===== src/rtl/alarm_pkg.sv =====
// Shared types and limits for the alarm clock.
// ALARM_TIMEKEEPER_SNOOZE_EN adds the SNOOZED state.
package alarm_pkg;
  localparam int HOUR_W = 5;
  localparam int MIN_W  = 6;
  localparam int SEC_W  = 6;

  localparam logic [SEC_W-1:0]  SEC_MAX  = 6'd59;
  localparam logic [MIN_W-1:0]  MIN_MAX  = 6'd59;
  localparam logic [HOUR_W-1:0] HOUR_MAX = 5'd23;

`ifdef ALARM_TIMEKEEPER_SNOOZE_EN
  typedef enum logic [1:0] {ST_IDLE, ST_RINGING, ST_SNOOZED} alarm_state_e;
`else
  typedef enum logic [0:0] {ST_IDLE, ST_RINGING} alarm_state_e;
`endif

  function automatic logic time_valid(input logic [HOUR_W-1:0] h, input logic [MIN_W-1:0] m);
    return (h <= HOUR_MAX) && (m <= MIN_MAX);
  endfunction
endpackage


===== src/rtl/tick_divider.sv =====
// Free-running divider; tick is high for the last count of each TICK_DIV period.
module tick_divider #(
  parameter int TICK_DIV = 50000000
) (
  input  logic clock,
  input  logic reset,
  input  logic clr,
  output logic tick
);
  localparam int CW = (TICK_DIV > 1) ? $clog2(TICK_DIV) : 1;
  localparam logic [CW-1:0] CNT_MAX = CW'(TICK_DIV - 1);

  logic [CW-1:0] cnt_q, cnt_d;

  always_comb begin
    tick  = (cnt_q == CNT_MAX);
    cnt_d = (clr || tick) ? '0 : cnt_q + 1'b1;
  end

  always_ff @(posedge clock) begin
    if (reset) cnt_q <= '0;
    else       cnt_q <= cnt_d;
  end
endmodule


===== src/rtl/alarm_timekeeper.sv =====
// 24-hour clock with a single alarm, auto-stop after RING_SEC seconds.
// ALARM_TIMEKEEPER_SNOOZE_EN enables the snooze input.
module alarm_timekeeper
  import alarm_pkg::*;
#(
  parameter int TICK_DIV   = 50000000,
  parameter int RING_SEC   = 60,
  parameter int SNOOZE_MIN = 9
) (
  input  logic              clock,
  input  logic              reset,
  input  logic              set_time,
  input  logic              set_alarm,
  input  logic [HOUR_W-1:0] set_hour,
  input  logic [MIN_W-1:0]  set_minute,
  input  logic              alarm_en,
  input  logic              snooze,
  input  logic              alarm_off,
  output logic [HOUR_W-1:0] hour,
  output logic [MIN_W-1:0]  minute,
  output logic [SEC_W-1:0]  second,
  output logic              sec_tick,
  output logic              ringing
);
  localparam int RC_W = (RING_SEC > 1) ? $clog2(RING_SEC + 1) : 1;
  localparam logic [RC_W-1:0] RING_LAST = RC_W'(RING_SEC - 1);

  logic [HOUR_W-1:0] hr_q, hr_d, inc_hr, al_hr_q, al_hr_d;
  logic [MIN_W-1:0]  min_q, min_d, inc_min, al_min_q, al_min_d;
  logic [SEC_W-1:0]  sec_q, sec_d, inc_sec;
  logic [RC_W-1:0]   ring_cnt_q, ring_cnt_d;
  alarm_state_e      state_q, state_d;
  logic              time_ok, load_time, load_alarm, adv, hit;

`ifdef ALARM_TIMEKEEPER_SNOOZE_EN
  localparam int SN_W = (SNOOZE_MIN * 60 > 1) ? $clog2(SNOOZE_MIN * 60 + 1) : 1;
  localparam logic [SN_W-1:0] SNOOZE_LOAD = SN_W'(SNOOZE_MIN * 60);
  logic [SN_W-1:0] snooze_cnt_q, snooze_cnt_d;
`else
  logic unused_snooze;
  assign unused_snooze = snooze;
`endif

  assign time_ok    = time_valid(set_hour, set_minute);
  assign load_time  = set_time & time_ok;
  assign load_alarm = set_alarm & time_ok;
  // a tick coinciding with set_time is swallowed by the load
  assign adv        = sec_tick & ~load_time;

  tick_divider #(.TICK_DIV(TICK_DIV)) u_div (
    .clock (clock),
    .reset (reset),
    .clr   (load_time),
    .tick  (sec_tick)
  );

  always_comb begin
    inc_sec = (sec_q == SEC_MAX) ? '0 : sec_q + 1'b1;
    inc_min = min_q;
    inc_hr  = hr_q;
    if (sec_q == SEC_MAX) begin
      inc_min = (min_q == MIN_MAX) ? '0 : min_q + 1'b1;
      if (min_q == MIN_MAX) inc_hr = (hr_q == HOUR_MAX) ? '0 : hr_q + 1'b1;
    end
    hr_d  = hr_q;
    min_d = min_q;
    sec_d = sec_q;
    if (load_time) begin
      hr_d  = set_hour;
      min_d = set_minute;
      sec_d = '0;
    end else if (adv) begin
      hr_d  = inc_hr;
      min_d = inc_min;
      sec_d = inc_sec;
    end
    al_hr_d  = load_alarm ? set_hour   : al_hr_q;
    al_min_d = load_alarm ? set_minute : al_min_q;
    hit = adv && (inc_sec == '0) && (inc_min == al_min_q) && (inc_hr == al_hr_q);
  end

  always_ff @(posedge clock) begin
    if (reset) begin
      hr_q       <= '0;
      min_q      <= '0;
      sec_q      <= '0;
      al_hr_q    <= '0;
      al_min_q   <= '0;
      ring_cnt_q <= '0;
      state_q    <= ST_IDLE;
    end else begin
      hr_q       <= hr_d;
      min_q      <= min_d;
      sec_q      <= sec_d;
      al_hr_q    <= al_hr_d;
      al_min_q   <= al_min_d;
      ring_cnt_q <= ring_cnt_d;
      state_q    <= state_d;
    end
  end

`ifdef ALARM_TIMEKEEPER_SNOOZE_EN
  always_ff @(posedge clock) begin
    if (reset) snooze_cnt_q <= '0;
    else       snooze_cnt_q <= snooze_cnt_d;
  end
`endif

  always_comb begin
    state_d    = state_q;
    ring_cnt_d = ring_cnt_q;
`ifdef ALARM_TIMEKEEPER_SNOOZE_EN
    snooze_cnt_d = snooze_cnt_q;
`endif
    case (state_q)
      ST_IDLE: if (hit && alarm_en) state_d = ST_RINGING;
      ST_RINGING: begin
`ifdef ALARM_TIMEKEEPER_SNOOZE_EN
        if (snooze) begin
          state_d      = ST_SNOOZED;
          snooze_cnt_d = SNOOZE_LOAD;
        end else
`endif
        if (adv) begin
          if (ring_cnt_q == RING_LAST) state_d = ST_IDLE;
          else                         ring_cnt_d = ring_cnt_q + 1'b1;
        end
      end
`ifdef ALARM_TIMEKEEPER_SNOOZE_EN
      ST_SNOOZED: if (adv) begin
        snooze_cnt_d = snooze_cnt_q - 1'b1;
        if (snooze_cnt_q <= SN_W'(1)) state_d = ST_RINGING;
      end
`endif
      default: state_d = ST_IDLE;
    endcase
    if (!alarm_en || load_alarm || alarm_off) state_d = ST_IDLE;
    // counters only live while their state persists
    if (state_d != ST_RINGING || state_q != ST_RINGING) ring_cnt_d = '0;
`ifdef ALARM_TIMEKEEPER_SNOOZE_EN
    if (state_d != ST_SNOOZED) snooze_cnt_d = '0;
`endif
  end

  always_comb begin
    ringing = (state_q == ST_RINGING);
    hour    = hr_q;
    minute  = min_q;
    second  = sec_q;
  end
endmodule


===== config.mk =====
export PLATFORM = asap7
export DESIGN_NAME = alarm_timekeeper
export DESIGN_NICKNAME = d
export VERILOG_FILES = /design/src/rtl/alarm_pkg.sv /design/src/rtl/tick_divider.sv /design/src/rtl/alarm_timekeeper.sv
export SDC_FILE = /design/constraint.sdc
export NUM_CORES = 1
export LEC_CHECK = 0
export BUFFER_PORTS_ARGS = -buffer_cell BUFx3_ASAP7_75t_R
export CAP_MARGIN = 20
export CORE_ASPECT_RATIO = 1.1
export CORE_MARGIN = 1
export CORE_UTILIZATION = 30
export CORNER = TC
export DETAILED_ROUTE_END_ITERATION = 10
export PLACE_DENSITY = 0.44
export SLEW_MARGIN = 20
export SYNTH_ARGS = -nofsm -noshare
export SYNTH_HDL_FRONTEND = slang
export SYNTH_SLANG_ARGS = --single-unit

===== constraint.sdc =====
# times in ps, capacitances in fF
create_clock -name clock -period 920 [get_ports clock]
set_input_delay 0 -clock clock [delete_from_list [all_inputs] [get_ports clock]]
set_output_delay 0 -clock clock [all_outputs]
set_load 5 [all_outputs]

### After elaboration in Yosys (flattened, before gate mapping)

Index checks and enable logic that the tools add are counted.

* bits of input ports: 18
* register bits: 61
* logic and storage cells: 60
* output and inout bits: 19

* eq/ne operators: 7
* reduce and logical (&&, ||, !) cells: 16
* $lt $le $gt $ge: 2
* bitwise operators: 7
* mux-type cells: 15
* add/subtract/negate cells: 5

Operators by type and width (count)
* $mux W6: 5
* $add A26 B1 Y26 const B: 1
* $eq A26 B26 Y1 const B: 1
* $mux W5: 5
* $add A6 B1 Y6 const B: 3
* $eq A6 B6 Y1 const B: 3
* $eq A6 B6 Y1: 1
* $le A6 B6 Y1 const B: 1
* $logic_not A6 Y1: 1
* $reduce_or A2 Y1: 3
* $add A5 B1 Y5 const B: 1
* $eq A5 B5 Y1: 1
* $eq A5 B5 Y1 const B: 1
* $le A5 B5 Y1 const B: 1
* $logic_and A1 B1 Y1: 5
* $logic_or A1 B1 Y1: 4
* $mux W1: 4
* $not A1 Y1: 4
* $and A1 B1 Y1: 3
* $reduce_and A3 Y1: 1
* $pmux W1 S2: 1
* $reduce_bool A2 Y1: 1
* $logic_not A1 Y1: 1

### Depth between registers and ports, before layout

Gate-level depths: netlist (run 1).

* word-level depth: 15
* gate-level depth with buffers: 9

### Modules after synthesis

From an unflattened synthesis (run 1), not the netlist that was laid out.

* cell total of the unflattened synthesis: 387
* area total of the unflattened synthesis: 48.741 um^2

By module, submodules not included
* alarm_timekeeper: area an instance 32.149 um^2, cells an instance 267, sequential area each 10.206 um^2, instances 1
* tick_divider: area an instance 16.592 um^2, cells an instance 120, sequential area each 7.582 um^2, instances 1

### Worst setup path before layout (run 1)

OpenSTA, ideal clock, no wires.

* path kind: flip-flop to flip-flop
* start point: register u_div.cnt_q[0]
* end point: register u_div.cnt_q[23]
* buffers on the path: 1
* arrival time: 389.0 ps
* stages on the path, launching flop included: 9
* setup slack: 510.8 ps
* library setup time: 20.2 ps
* required time: 899.8 ps
* cells stage by stage: DFFHQNx1 OR5x1 BUFx3 OR4x1 OR5x1 OR3x1 OR4x1 NAND2x1 OA211x2

* cells in the longest elaborated chain, start to end: 3
* elaborated cells between the ends (all ways): 4

RTL lines
* start, declared: RTL line tick_divider.sv:13 `logic [CW-1:0] cnt_q, cnt_d;`
* start signal, assigned: RTL line tick_divider.sv:22 `else cnt_q <= cnt_d;`
* parallel branches: the longest is 3 deep, another holds $add A26 B1 Y26

Parallel ways; which one is timed is not known.
A chain may end at the register's enable or synchronous reset.

### Worst setup path after layout (run 1)

* start point: register u_div.cnt_q[0]
* end point: register ring_cnt_q[5]

* cells in the longest elaborated chain, start to end: 12
* elaborated cells between the ends (all ways): 14

RTL lines
* $eq A26 B26 Y1 *: RTL line tick_divider.sv:16 `tick = (cnt_q == CNT_MAX);`
* $and A1 B1 Y1 *: RTL line alarm_timekeeper.sv:48 `assign adv = sec_tick & ~load_time;`
* $logic_and A1 B1 Y1 (3 in series): RTL line alarm_timekeeper.sv:79 `hit = adv && (inc_sec == '0) && (inc_min == al_min_q) && (inc_hr == al_hr_q);`
* $logic_and A1 B1 Y1: RTL line alarm_timekeeper.sv:116 `ST_IDLE: if (hit && alarm_en) state_d = ST_RINGING;`
* $mux W1: RTL line alarm_timekeeper.sv:116
* $pmux W1 S2: RTL line alarm_timekeeper.sv:115 `case (state_q)`
* $mux W1: RTL line alarm_timekeeper.sv:137 `if (!alarm_en || load_alarm || alarm_off) state_d = ST_IDLE;`
* $not A1 Y1: RTL line alarm_timekeeper.sv:139 `if (state_d != ST_RINGING || state_q != ST_RINGING) ring_cnt_d = '0;`
* $logic_or A1 B1 Y1: RTL line alarm_timekeeper.sv:139
* $reduce_or A2 Y1 (no source line)
* end signal, assigned: RTL line alarm_timekeeper.sv:97 `ring_cnt_q <= ring_cnt_d;`
* end, declared: RTL line alarm_timekeeper.sv:31 `logic [RC_W-1:0] ring_cnt_q, ring_cnt_d;`

Mark *: on every way between the ends. The rest lies on a longest branch, timed or not.

==> impl_metrics.csv, run 1 <==
group,metric,value,unit
status,run_status,"finished, final reports clean",
floorplanning,top_level_ports,37,
clocking,htree_levels,3,
setup_path,crit_path_end_kind,"flip-flop",
sta,clock.fmax,2090,MHz
global_route,globalRoutem4Util,1.33,%
sta,final_period_util,52.0,%
route,detail-route-antenna-nets,0,
global_route,globalRoutem2Util,14.2,%
global_route,groute.layer.m3.usage,12.6,%
setup_path,crit_path_cell_trace,"OR5x1, OR3x1, OR4x1, OR2x2, OR5x1, OR3x1, OA211x2",
sta,timing_hold_violations_final,0,
power_and_ir_drop,intPower,0.000135,W
route,vias_per_cell,6.71,
route,drt_pass1_iterations,3,
setup_path,crit_path_top_delay_cell,"OR4x1",
power_and_ir_drop,p_per_area,3030,nW/µm²
floorplanning,fp.dieH,15.6,µm
power_and_ir_drop,fraction_of_power_spent_switching_nets,25.8,%
clocking,cts_buffers,9,
setup_path,path_max_fanout,14,
setup_path,timing.critical_path.max_delay_family,"simple AND/OR/NAND/NOR gates",
route,drt_iter0_markers,84,
setup_path,number_of_buffers_and_inverters_on_the_critical_path,0,
yosys,synth.lib_cells_used.distinct,27,
setup_path,setup.worst_path.start_class,"flip-flop",
hold_path,min-delay-path-class,"input port to flip-flop",
global_route,vias_in_the_first_global_route,3670,
global_route,wire_length_of_the_first_global_routing_pass,1780,µm
sta,setup_tns,0,ps
finish,post-route-util,36.0,%
floorplanning,die_area,225,µm²
sta,worst_pin_slew,174,ps
sta,grt_setup_unrepaired,"false",
floorplanning,number_of_placement_rows,50,
run,cap_viol_max_count,0,
route,vias,3876,
clocking,number_of_buffers_added_to_fix_hold_violations_after_cts,34,
setup_path,timing_worst_setup_path_type,"flip-flop to flip-flop",
sta,finalClockSkew,4.31,ps
clocking,cts_sinks,61,
route,remaining_drc_errors,0,
hold_path,timing.hold.worst_path_depth,4,
clocking,ctsResizeCount,0,
finish,layoutNonFillerInstCount,578,
setup_path,reg2regPathDepth,7,
place,gp_congestion,0.537,
clocking,clockBufferDepth,2,
yosys,mappedNetlistNets,427,
clocking,cts_tree,"built",
global_route,global_route.usage.total,6.27,%
finish,nets,491,
yosys,synth_area_per_cell,0.124,µm²
global_route,busiest_layer,"M2",
global_route,grt.overflow.total,0,
finish,layout-area-overhead-vs-synth,18.4,%
yosys,synth_cells,409,
yosys,yosys_warnings,1,
place,dpl.hpwl,787,µm
power_and_ir_drop,p_sw,0.0000470,W
power_and_ir_drop,leakage,53.7,nW
floorplanning,floorplan.initialDensity,30.4,%
clocking,clock_transition_at_path_regs,23,ps
finish,drive_above_1_share,37.9,%
power_and_ir_drop,clock_power_share,40.2,%
power_and_ir_drop,ir_worst_vdd,0.737,mV
global_route,grt_max_degree,26,
setup_path,slowest_delay,87,ps
sta,setup_slack_of_the_critical_path_after_layout,441,ps
sta,whs,3.65,ps
floorplanning,dieWidth,14.4,µm
route,detail_route.wl_per_cell,1.96,µm
sta,finalSetupViolCount,0,
sta,drv_slew,0,
finish,antenna_cells,0,
yosys,sequential_cell_area_fraction_in_the_yosys_report,35.0,%
setup_path,cp.required,980,ps
yosys,syn_area,50.8,µm²
setup_path,worst-endpoint-arrival,539,ps
route,routed_wl,1130,µm
yosys,synth.ff_latch_count,61,
clocking,cts.repair_timing.setup_buffer_count,0,
place,placedCellCount,525,
clocking,worstSkewPairLatency,63,ps
floorplanning,core_area,167,µm²
sta,final_period_minus_worst_setup_slack,479,ps
setup_path,critical_path_depth,7,
sta,max_slew_margin,45.8,%
power_and_ir_drop,power.share.combinational,13.7,%
place,port_buffers,35,
power_and_ir_drop,p_seq_share,46.1,%
place,preCtsSetupSlack,446,ps
clocking,ctsRootBufferMaster,"BUFx4",
-- through the flow --
step                      total power [W]  instance area [µm²]
after floorplan                  0.000104                 50.8
after global placement           0.000110                 55.3
after detailed placement         0.000110                 55.3
after CTS                        0.000183                 59.9
after global routing             0.000188                 60.1
final                            0.000182                 60.1
-- power groups by stage --
stage | registers (W) | logic [W] | clock network, W
floorplan | 0.0000862 | 0.0000183 | 0
global placement | 0.0000873 | 0.0000224 | 0
detailed placement | 0.0000873 | 0.0000224 | 0
CTS | 0.0000840 | 0.0000250 | 0.0000744
global route | 0.0000842 | 0.0000263 | 0.0000772
finish | 0.0000840 | 0.0000250 | 0.0000733
-- path summary, 6_finish.rpt --
| kind | start | endpoint | slack, ps |
|---|---|---|---|
| min | set_minute[3] | al_min_q[3] | 4 |
| max | u_div.cnt_q[0] | ring_cnt_q[5] | 441 |
| max reg2reg | u_div.cnt_q[0] | ring_cnt_q[5] | 441 |
| min reg2reg | u_div.cnt_q[4] | u_div.cnt_q[4] | 65 |
-- per-layer routing --
layer / vias up / wire length, µm
M7: - / 0
M6: 0 / 0
M5: 0 / 37
M4: 32 / 49
M3: 145 / 547
M2: 2121 / 496
M1: 1578 / -
-- synth_stat cells --
master | instances | area share [%]
BUFx3 | 1 | 0.17
AOI211x1 | 1 | 0.34
AOI22x1 | 2 | 0.57
NAND2x1 | 33 | 5.7
BUFx2 | 17 | 2.4
AO21x1 | 15 | 2.6
AND4x1 | 10 | 2.0
OR3x1 | 24 | 4.1
DFFHQNx1 | 61 | 35
NOR2x1 | 22 | 3.8
OR2x2 | 13 | 2.2
AO221x1 | 1 | 0.29
AND2x2 | 19 | 3.3
INVx1 | 36 | 3.1
AND3x1 | 38 | 6.5
XOR2x2 | 7 | 2.2
OR5x1 | 11 | 2.5
OR4x1 | 16 | 3.2
OA21x2 | 15 | 3.0
AND5x1 | 4 | 0.92
NOR3x1 | 3 | 0.95
OA211x2 | 25 | 5.7
AOI21x1 | 5 | 1.1
XNOR2x2 | 13 | 4.1
OAI21x1 | 15 | 3.4
OA33x2 | 1 | 0.29
BUFx6f | 1 | 0.29
-- logic make-up (layout without fill, tap and decap cells) --
kind of cell              count (synthesis)  after routing  synth area share [%]
xor gates and xnor gates                 20             20                  6.31
AOI/OAI and AO/OA                        80             80                  17.4
buffers and inverters                    55            124                  6.00
DFF                                      61             61                  35.0
and+or+nand+nor                         193            193                  35.3
-- area by class of cell --
cell class / count / area [µm²]
clock buffers: 13 / 1.88
well taps: 100 / 2.92
fillers: 800 / 107
clock inverters: 3 / 0.248
inverters: 36 / 1.57
repair buffers: 72 / 5.76
multi-input cells: 293 / 30.0
flip-flops and latches: 61 / 17.8
-- cell usage in the layout, fill, tap and decap left out, types with 16 or more instances in the layout --
master and n:
OR3x1 24, BUFx3 35, DFFHQNx1 61, OR4x1 16
BUFx2 37, NAND2x1 33, OA211x2 25, AND3x1 38
NOR2x1 22, AND2x2 19, INVx1 36
-- sequential cells by signal (all words and copies together), names as in the netlist --
signal	cells
u_div.cnt_q	26
al_min_q	6
minute	6
ring_cnt_q	6
second	6
al_hr_q	5
hour	5
ringing	1
-- worst register-to-register path, stage delays in order, from the launching register on --
cell	delay, ps
DFFHQNx1	69
OR5x1	73
OR3x1	48
OR4x1	87
OR2x2	63
OR5x1	65
OR3x1	33
OA211x2	37
Power figures use the tool's default switching activity.
==> run 2: changes to the inputs <==
- ABC_AREA: not set -> 1
- clock period: 920 -> 490 ps (I/O delays scaled with it)
==> impl_metrics.csv, run 2 <==
group,metric,value,unit
status,run_status,"finished, final reports clean",
setup_path,timing_worst_setup_path_type,"flip-flop to flip-flop",
route,remaining_drc_errors,0,
power_and_ir_drop,clock_power_share,47.8,%
setup_path,number_of_buffers_and_inverters_on_the_critical_path,0,
yosys,combinational_family_with_the_most_area_after_synthesis,"simple AND/OR/NAND/NOR gates",
sta,timing_hold_violations_final,0,
power_and_ir_drop,p_per_area,5820,nW/µm²
yosys,netlist.area_leader.share,31.5,%
floorplanning,top_level_ports,37,
power_and_ir_drop,p_sw,0.0000941,W
setup_path,timing.critical_path.max_delay_family,"simple AND/OR/NAND/NOR gates",
global_route,busiest_layer,"M2",
global_route,globalRoutem2Util,13.0,%
global_route,globalRoutem4Util,1.71,%
setup_path,crit_path_top_delay_cell,"DFFHQNx1",
clocking,cts_buffers,9,
floorplanning,floorplan.initialDensity,30.9,%
clocking,clock_transition_at_path_regs,25,ps
sta,max_slew_margin,50.1,%
setup_path,cp.required,541,ps
finish,drive_above_1_share,35.1,%
global_route,groute.layer.m3.usage,13.0,%
yosys,most_numerous_cell_types_in_the_synthesized_netlist,"73 x INVx1, 61 x DFFHQNx1, 52 x NAND2x1",
yosys,synthSimpleGateAreaFrac,35.0,%
sta,whs,7.80,ps
yosys,synth.ff_latch_count,61,
yosys,ys_dominant_reg_cell,"DFFHQNx1",
finish,largest_register_ff_count,26,
sta,drv_slew,0,
route,drt_iter0_markers,39,
place,postPlaceCellArea,61.7,µm²
yosys,synth_cells,470,
clocking,htree_levels,3,
finish,layout_common_cells,"73 x INVx1, 61 x DFFHQNx1, 52 x NAND2x1",
setup_path,path_max_fanout,16,
sta,final_period_util,81.2,%
floorplanning,fp.dieH,16.4,µm
global_route,grt.overflow.total,0,
power_and_ir_drop,p_seq_share,39.5,%
yosys,synth-async-reset-ratio,0,%
power_and_ir_drop,leakage,60.8,nW
setup_path,worst_r2r_startpoint,"u_div.cnt_q[0]",
place,dpl.hpwl,880,µm
setup_path,critical_path.endpoint,"ring_cnt_q[4]",
setup_path,crit_path_end_kind,"flip-flop",
yosys,sequential_cell_area_fraction_in_the_yosys_report,31.5,%
clocking,clockBufferDepth,2,
power_and_ir_drop,ir_worst_vdd,2.22,mV
finish,layoutNonFillerInstCount,657,
clocking,ctsResizeCount,0,
global_route,global_route.usage.total,6.13,%
power_and_ir_drop,fraction_of_power_spent_switching_nets,23.8,%
yosys,ys_top_cells_by_area,"DFFHQNx1 32%, NAND2x1 8.1%, OA21x2 7.6%",
route,drt_pass1_iterations,3,
floorplanning,core_area,183,µm²
power_and_ir_drop,power.share.combinational,12.7,%
floorplanning,die_area,247,µm²
global_route,wire_length_of_the_first_global_routing_pass,1900,µm
clocking,worstSkewPairLatency,64,ps
hold_path,min-delay-path-class,"input port to flip-flop",
place,placedCellCount,599,
yosys,synth_area_per_cell,0.120,µm²
place,port_buffers,35,
clocking,ctsRootBufferMaster,"BUFx4",
run,cap_viol_max_count,0,
yosys,yosysMostFrequentCell,"INVx1",
finish,final_instance_area,67.8,µm²
route,detail-route-antenna-nets,0,
setup_path,reg2regPathDepth,10,
setup_path,regToRegSetupSlack,92,ps
setup_path,setup.worst_path.start_class,"flip-flop",
route,vias_per_cell,6.01,
sta,finalSetupViolCount,0,
yosys,synthXorXnorAreaFrac,3.44,%
sta,final_period_minus_worst_setup_slack,398,ps
yosys,post_synth_fa_ha_maj_area_fraction,0,%
finish,largest_reg_by_ff_count,"u_div.cnt_q",
yosys,mappedNetlistNets,488,
sta,finalClockSkew,4.57,ps
global_route,grt_max_degree,22,
place,gp_congestion,0.541,
yosys,yosys_warnings,1,
yosys,synth_compound_area_share,21.6,%
sta,worst_pin_slew,160,ps
sta,grt_setup_unrepaired,"false",
clocking,cts.repair_timing.setup_buffer_count,0,
floorplanning,dieWidth,15.1,µm
clocking,cts_tree,"built",
finish,nFillCells,937,
yosys,syn_area,56.4,µm²
sta,clock.fmax,2510,MHz
yosys,synth_largest_area_cell,"DFFHQNx1",
route,detail_route.wl_per_cell,1.79,µm
clocking,number_of_buffers_added_to_fix_hold_violations_after_cts,41,
setup_path,critical_path.startpoint,"u_div.cnt_q[0]",
finish,antenna_cells,0,
setup_path,worst-endpoint-arrival,448,ps
global_route,vias_in_the_first_global_route,3858,
finish,layout_commonest_cell,"INVx1",
clocking,cts_sinks,61,
setup_path,critical_path_depth,10,
setup_path,slowest_delay,65,ps
hold_path,worstHoldStart,"set_hour[2]",
power_and_ir_drop,intPower,0.000300,W
finish,layout-area-overhead-vs-synth,20.2,%
setup_path,worst_reg2reg_endpoint,"ring_cnt_q[4]",
yosys,synth.lib_cells_used.distinct,39,
route,routed_wl,1180,µm
finish,nets,566,
floorplanning,number_of_placement_rows,52,
route,vias,3951,
sta,setup_tns,0,ps
setup_path,crit_path_cell_trace,"NOR2x1, NAND2x1, OR4x1, NOR3x2, NAND2x1, OR3x1, NOR2x1, NAND2x1, XOR2x2, NOR2x1",
==> run 2: cell count changes after synthesis, moves of 9 or more <==
cell / previous run / this run
INVx1: 36 / 73
OA21x2: 15 / 42
NOR2x1: 22 / 48
OA211x2: 25 / 4
OR3x1: 24 / 4
NAND2x1: 33 / 52
OR4x1: 16 / 2
AOI21x1: 5 / 18
OR2x2: 13 / 1
XNOR2x2: 13 / 1
AND3x1: 38 / 29
==> run 2: cells by family after synthesis <==
| family | count (synthesis) |
|---|---|
| simple gates | 194 |
| xor+xnor | 12 |
| buf+inv | 92 |
| compound gates | 111 |
| flops | 61 |
==> run 2: worst min path at each step <==
stage                   to  cells past startpoint
3_5_place_dp       hour[0]                      2
2_1_floorplan      hour[0]                      1
4_1_cts        al_min_q[1]                      4
3_3_place_gp       hour[0]                      2
5_1_grt         al_hr_q[2]                      5
6_report        al_hr_q[2]                      5
==> run 2: stage by stage <==
stage / worst slack [ps] / utilization (%) / total power [W]
floorplan: 150 / - / 0.000196
global placement: 95.6 / 33.8 / 0.000206
detailed placement: 91.9 / 33.8 / 0.000206
CTS: 90.6 / 37.1 / 0.000398
global route: 66.7 / 37.1 / 0.000405
finish: 92.2 / 37.1 / 0.000394
==> run 2: layer usage <==
layer / vias up / wire, µm
M1: 1684 / -
M2: 2133 / 481
M3: 100 / 609
M4: 34 / 49
M5: 0 / 36
M6: 0 / 0
M7: - / 0
==> run 2: layout make-up <==
| cell class | instances | area (µm²) | share of cell area (%) |
|---|---|---|---|
| Timing Repair Buffer | 80 | 6.39 | 9.42 |
| Clock inverter | 2 | 0.204 | 0.301 |
| Sequential cell | 61 | 17.8 | 26.2 |
| Clock buffer | 14 | 2.87 | 4.23 |
| Inverter | 79 | 3.62 | 5.33 |
| Multi-Input combinational cell | 317 | 33.9 | 50.0 |
| Tap cell | 104 | 3.03 | 4.47 |
==> run 2: worst register-to-register path: stages (launching register included) <==
cell and delay (ps):
DFFHQNx1 65, NOR2x1 23, NAND2x1 29, OR4x1 53
NOR3x2 64, NAND2x1 43, OR3x1 33, NOR2x1 21
NAND2x1 15, XOR2x2 29, NOR2x1 11
==> run 2: power by group through the flow <==
stage          sequential (W)  clock, W  combinational [W]
6_report             0.000156  0.000189          0.0000500
3_3_place_gp         0.000162         0          0.0000443
3_5_place_dp         0.000162         0          0.0000442
2_1_floorplan        0.000161         0          0.0000353
5_1_grt              0.000156  0.000197          0.0000526
4_1_cts              0.000156  0.000191          0.0000503
==> run 3: changes to the inputs <==
- ABC_AREA: 1 -> 0
- clock period: 490 -> 400 ps (I/O delays scaled with it)
==> impl_metrics.csv, run 3 (synthesized netlist as in run 1, its figures left out) <==
group,metric,value,unit
finish,layout_commonest_cell,"DFFHQNx1",
floorplanning,die_area,225,µm²
power_and_ir_drop,leakage,56.7,nW
finish,antenna_cells,0,
clocking,cts_tree,"built",
setup_path,crit_path_top_delay_cell,"OR5x1",
route,vias,3915,
setup_path,worst_r2r_startpoint,"u_div.cnt_q[2]",
finish,multi_input_area,30.0,µm²
sta,max_slew_margin,46.6,%
sta,finalClockSkew,4.22,ps
floorplanning,fp.dieH,15.6,µm
clocking,htree_levels,3,
power_and_ir_drop,ir_worst_vdd,1.41,mV
global_route,globalRoutem2Util,14.6,%
finish,combined_flip_flop_and_latch_cell_area,17.8,µm²
run,cap_viol_max_count,0,
setup_path,worst-endpoint-arrival,426,ps
hold_path,min-delay-path-class,"input port to flip-flop",
setup_path,setup.worst_path.start_class,"flip-flop",
power_and_ir_drop,total_power,0.000390,W
route,drt_iter0_markers,75,
clocking,clockBufferDepth,2,
finish,drive_above_1_share,40.2,%
sta,grt_setup_unrepaired,"false",
route,detail_route.wl_per_cell,1.93,µm
clocking,cts_sinks,61,
setup_path,cp.required,449,ps
global_route,globalRoutem4Util,1.33,%
finish,nets,510,
sta,worst_pin_slew,171,ps
route,remaining_drc_errors,0,
global_route,vias_in_the_first_global_route,3761,
setup_path,regToRegSetupSlack,24,ps
finish,post-route-util,36.8,%
setup_path,slowest_delay,62,ps
global_route,global_route.usage.total,6.46,%
clocking,number_of_buffers_added_to_fix_hold_violations_after_cts,30,
floorplanning,top_level_ports,37,
setup_path,crit_path_end_kind,"flip-flop",
clocking,clock_transition_at_path_regs,20,ps
sta,final_period_minus_worst_setup_slack,376,ps
setup_path,path_max_fanout,7,
finish,layout-area-overhead-vs-synth,20.9,%
sta,finalSetupViolCount,0,
setup_path,critical_path.endpoint,"u_div.cnt_q[21]",
clocking,cts_buffers,9,
global_route,wire_length_of_the_first_global_routing_pass,1840,µm
floorplanning,number_of_placement_rows,50,
status,run_status,"finished, final reports clean",
setup_path,worst_reg2reg_endpoint,"u_div.cnt_q[21]",
setup_path,critical_path.startpoint,"u_div.cnt_q[2]",
setup_path,timing_worst_setup_path_type,"flip-flop to flip-flop",
floorplanning,floorplan.initialDensity,30.4,%
sta,setup_tns,0,ps
place,gp_congestion,0.528,
setup_path,worst_path_most_repeated_cell,"OR5x1",
global_route,busiest_layer,"M2",
floorplanning,core_area,167,µm²
global_route,groute.layer.m3.usage,13.1,%
clocking,worstSkewPairLatency,62,ps
setup_path,number_of_buffers_and_inverters_on_the_critical_path,0,
global_route,grt.overflow.total,0,
setup_path,critical_path_depth,7,
floorplanning,dieWidth,14.4,µm
finish,largest_register_ff_count,26,
place,dpl.hpwl,824,µm
finish,layout_common_cells,"61 x DFFHQNx1, 56 x BUFx3, 38 x AND3x1",
route,drt_pass1_iterations,3,
setup_path,crit_path_cell_trace,"OR5x1, OR4x1, OR5x1, OR3x2, OR2x2, XOR2x2, AND2x2",
route,routed_wl,1150,µm
place,port_buffers,35,
finish,nFillCells,840,
clocking,ctsRootBufferMaster,"BUFx4",
route,vias_per_cell,6.58,
setup_path,timing.critical_path.max_delay_family,"simple AND/OR/NAND/NOR gates",
power_and_ir_drop,p_per_area,6350,nW/µm²
global_route,grt_max_degree,22,
route,detail-route-antenna-nets,0,
clocking,ctsResizeCount,0,
sta,clock.fmax,2660,MHz
clocking,cts.repair_timing.setup_buffer_count,0,
setup_path,reg2regPathDepth,7,
sta,drv_slew,0,
sta,final_period_util,94.1,%
finish,largest_reg_by_ff_count,"u_div.cnt_q",
sta,timing_hold_violations_final,0,
run 3: area by class of cell:
cell class | count | share of cell area (%)
Multi-Input combinational cell | 293 | 48.8
Sequential cell | 61 | 29.0
Timing Repair Buffer | 91 | 12.2
Tap cell | 100 | 4.75
Clock buffer | 14 | 2.66
Inverter | 36 | 2.56
run 3: report_power, final:
part | leakage [nW] | total (W) | internal [W] | switching [W]
registers | 13.5 | 0.000192 | 0.000186 | 0.00000546
clock network | 2.03 | 0.000137 | 0.0000727 | 0.0000640
logic | 41.1 | 0.0000619 | 0.0000332 | 0.0000287
total | 56.7 | 0.000390 | 0.000292 | 0.0000982
run 3: metrics by stage:
step                      cell area (µm²)  hold slack [ps]  cells  setup slack (ps)
after CTS                            61.1           0.0107    591              23.6
final                                61.4             4.63    595              23.5
after detailed placement             57.3             22.6    547              22.0
after floorplan                      50.8            -5.29    409             -1.49
after global routing                 61.4           0.0992    595              14.9
after global placement               57.3             22.5    547              24.1
run 3: worst reg2reg max path: cells and delay by family, from the launching register on:
kind,cells,stage delay (ps)
flip-flops,1,62
XOR/XNOR,1,34
AND/OR/NAND/NOR,6,269
run 3: worst min path at each step:
stage,from,to,slack [ps],cells past startpoint
2_1_floorplan,reset,hour[2],-5,1
3_3_place_gp,reset,hour[2],22,2
5_1_grt,set_hour[1],al_hr_q[1],0.1,4
6_report,set_hour[1],al_hr_q[1],5,4
4_1_cts,set_hour[2],al_hr_q[2],0.01,4
3_5_place_dp,reset,hour[2],23,2
run 3: routing by layer:
| metal | vias up | wire length (µm) |
|---|---|---|
| M2 | 2115 | 487 |
| M3 | 154 | 567 |
| M1 | 1614 | - |
| M7 | - | 0 |
| M4 | 32 | 59 |
| M5 | 0 | 32 |
| M6 | 0 | 0 |
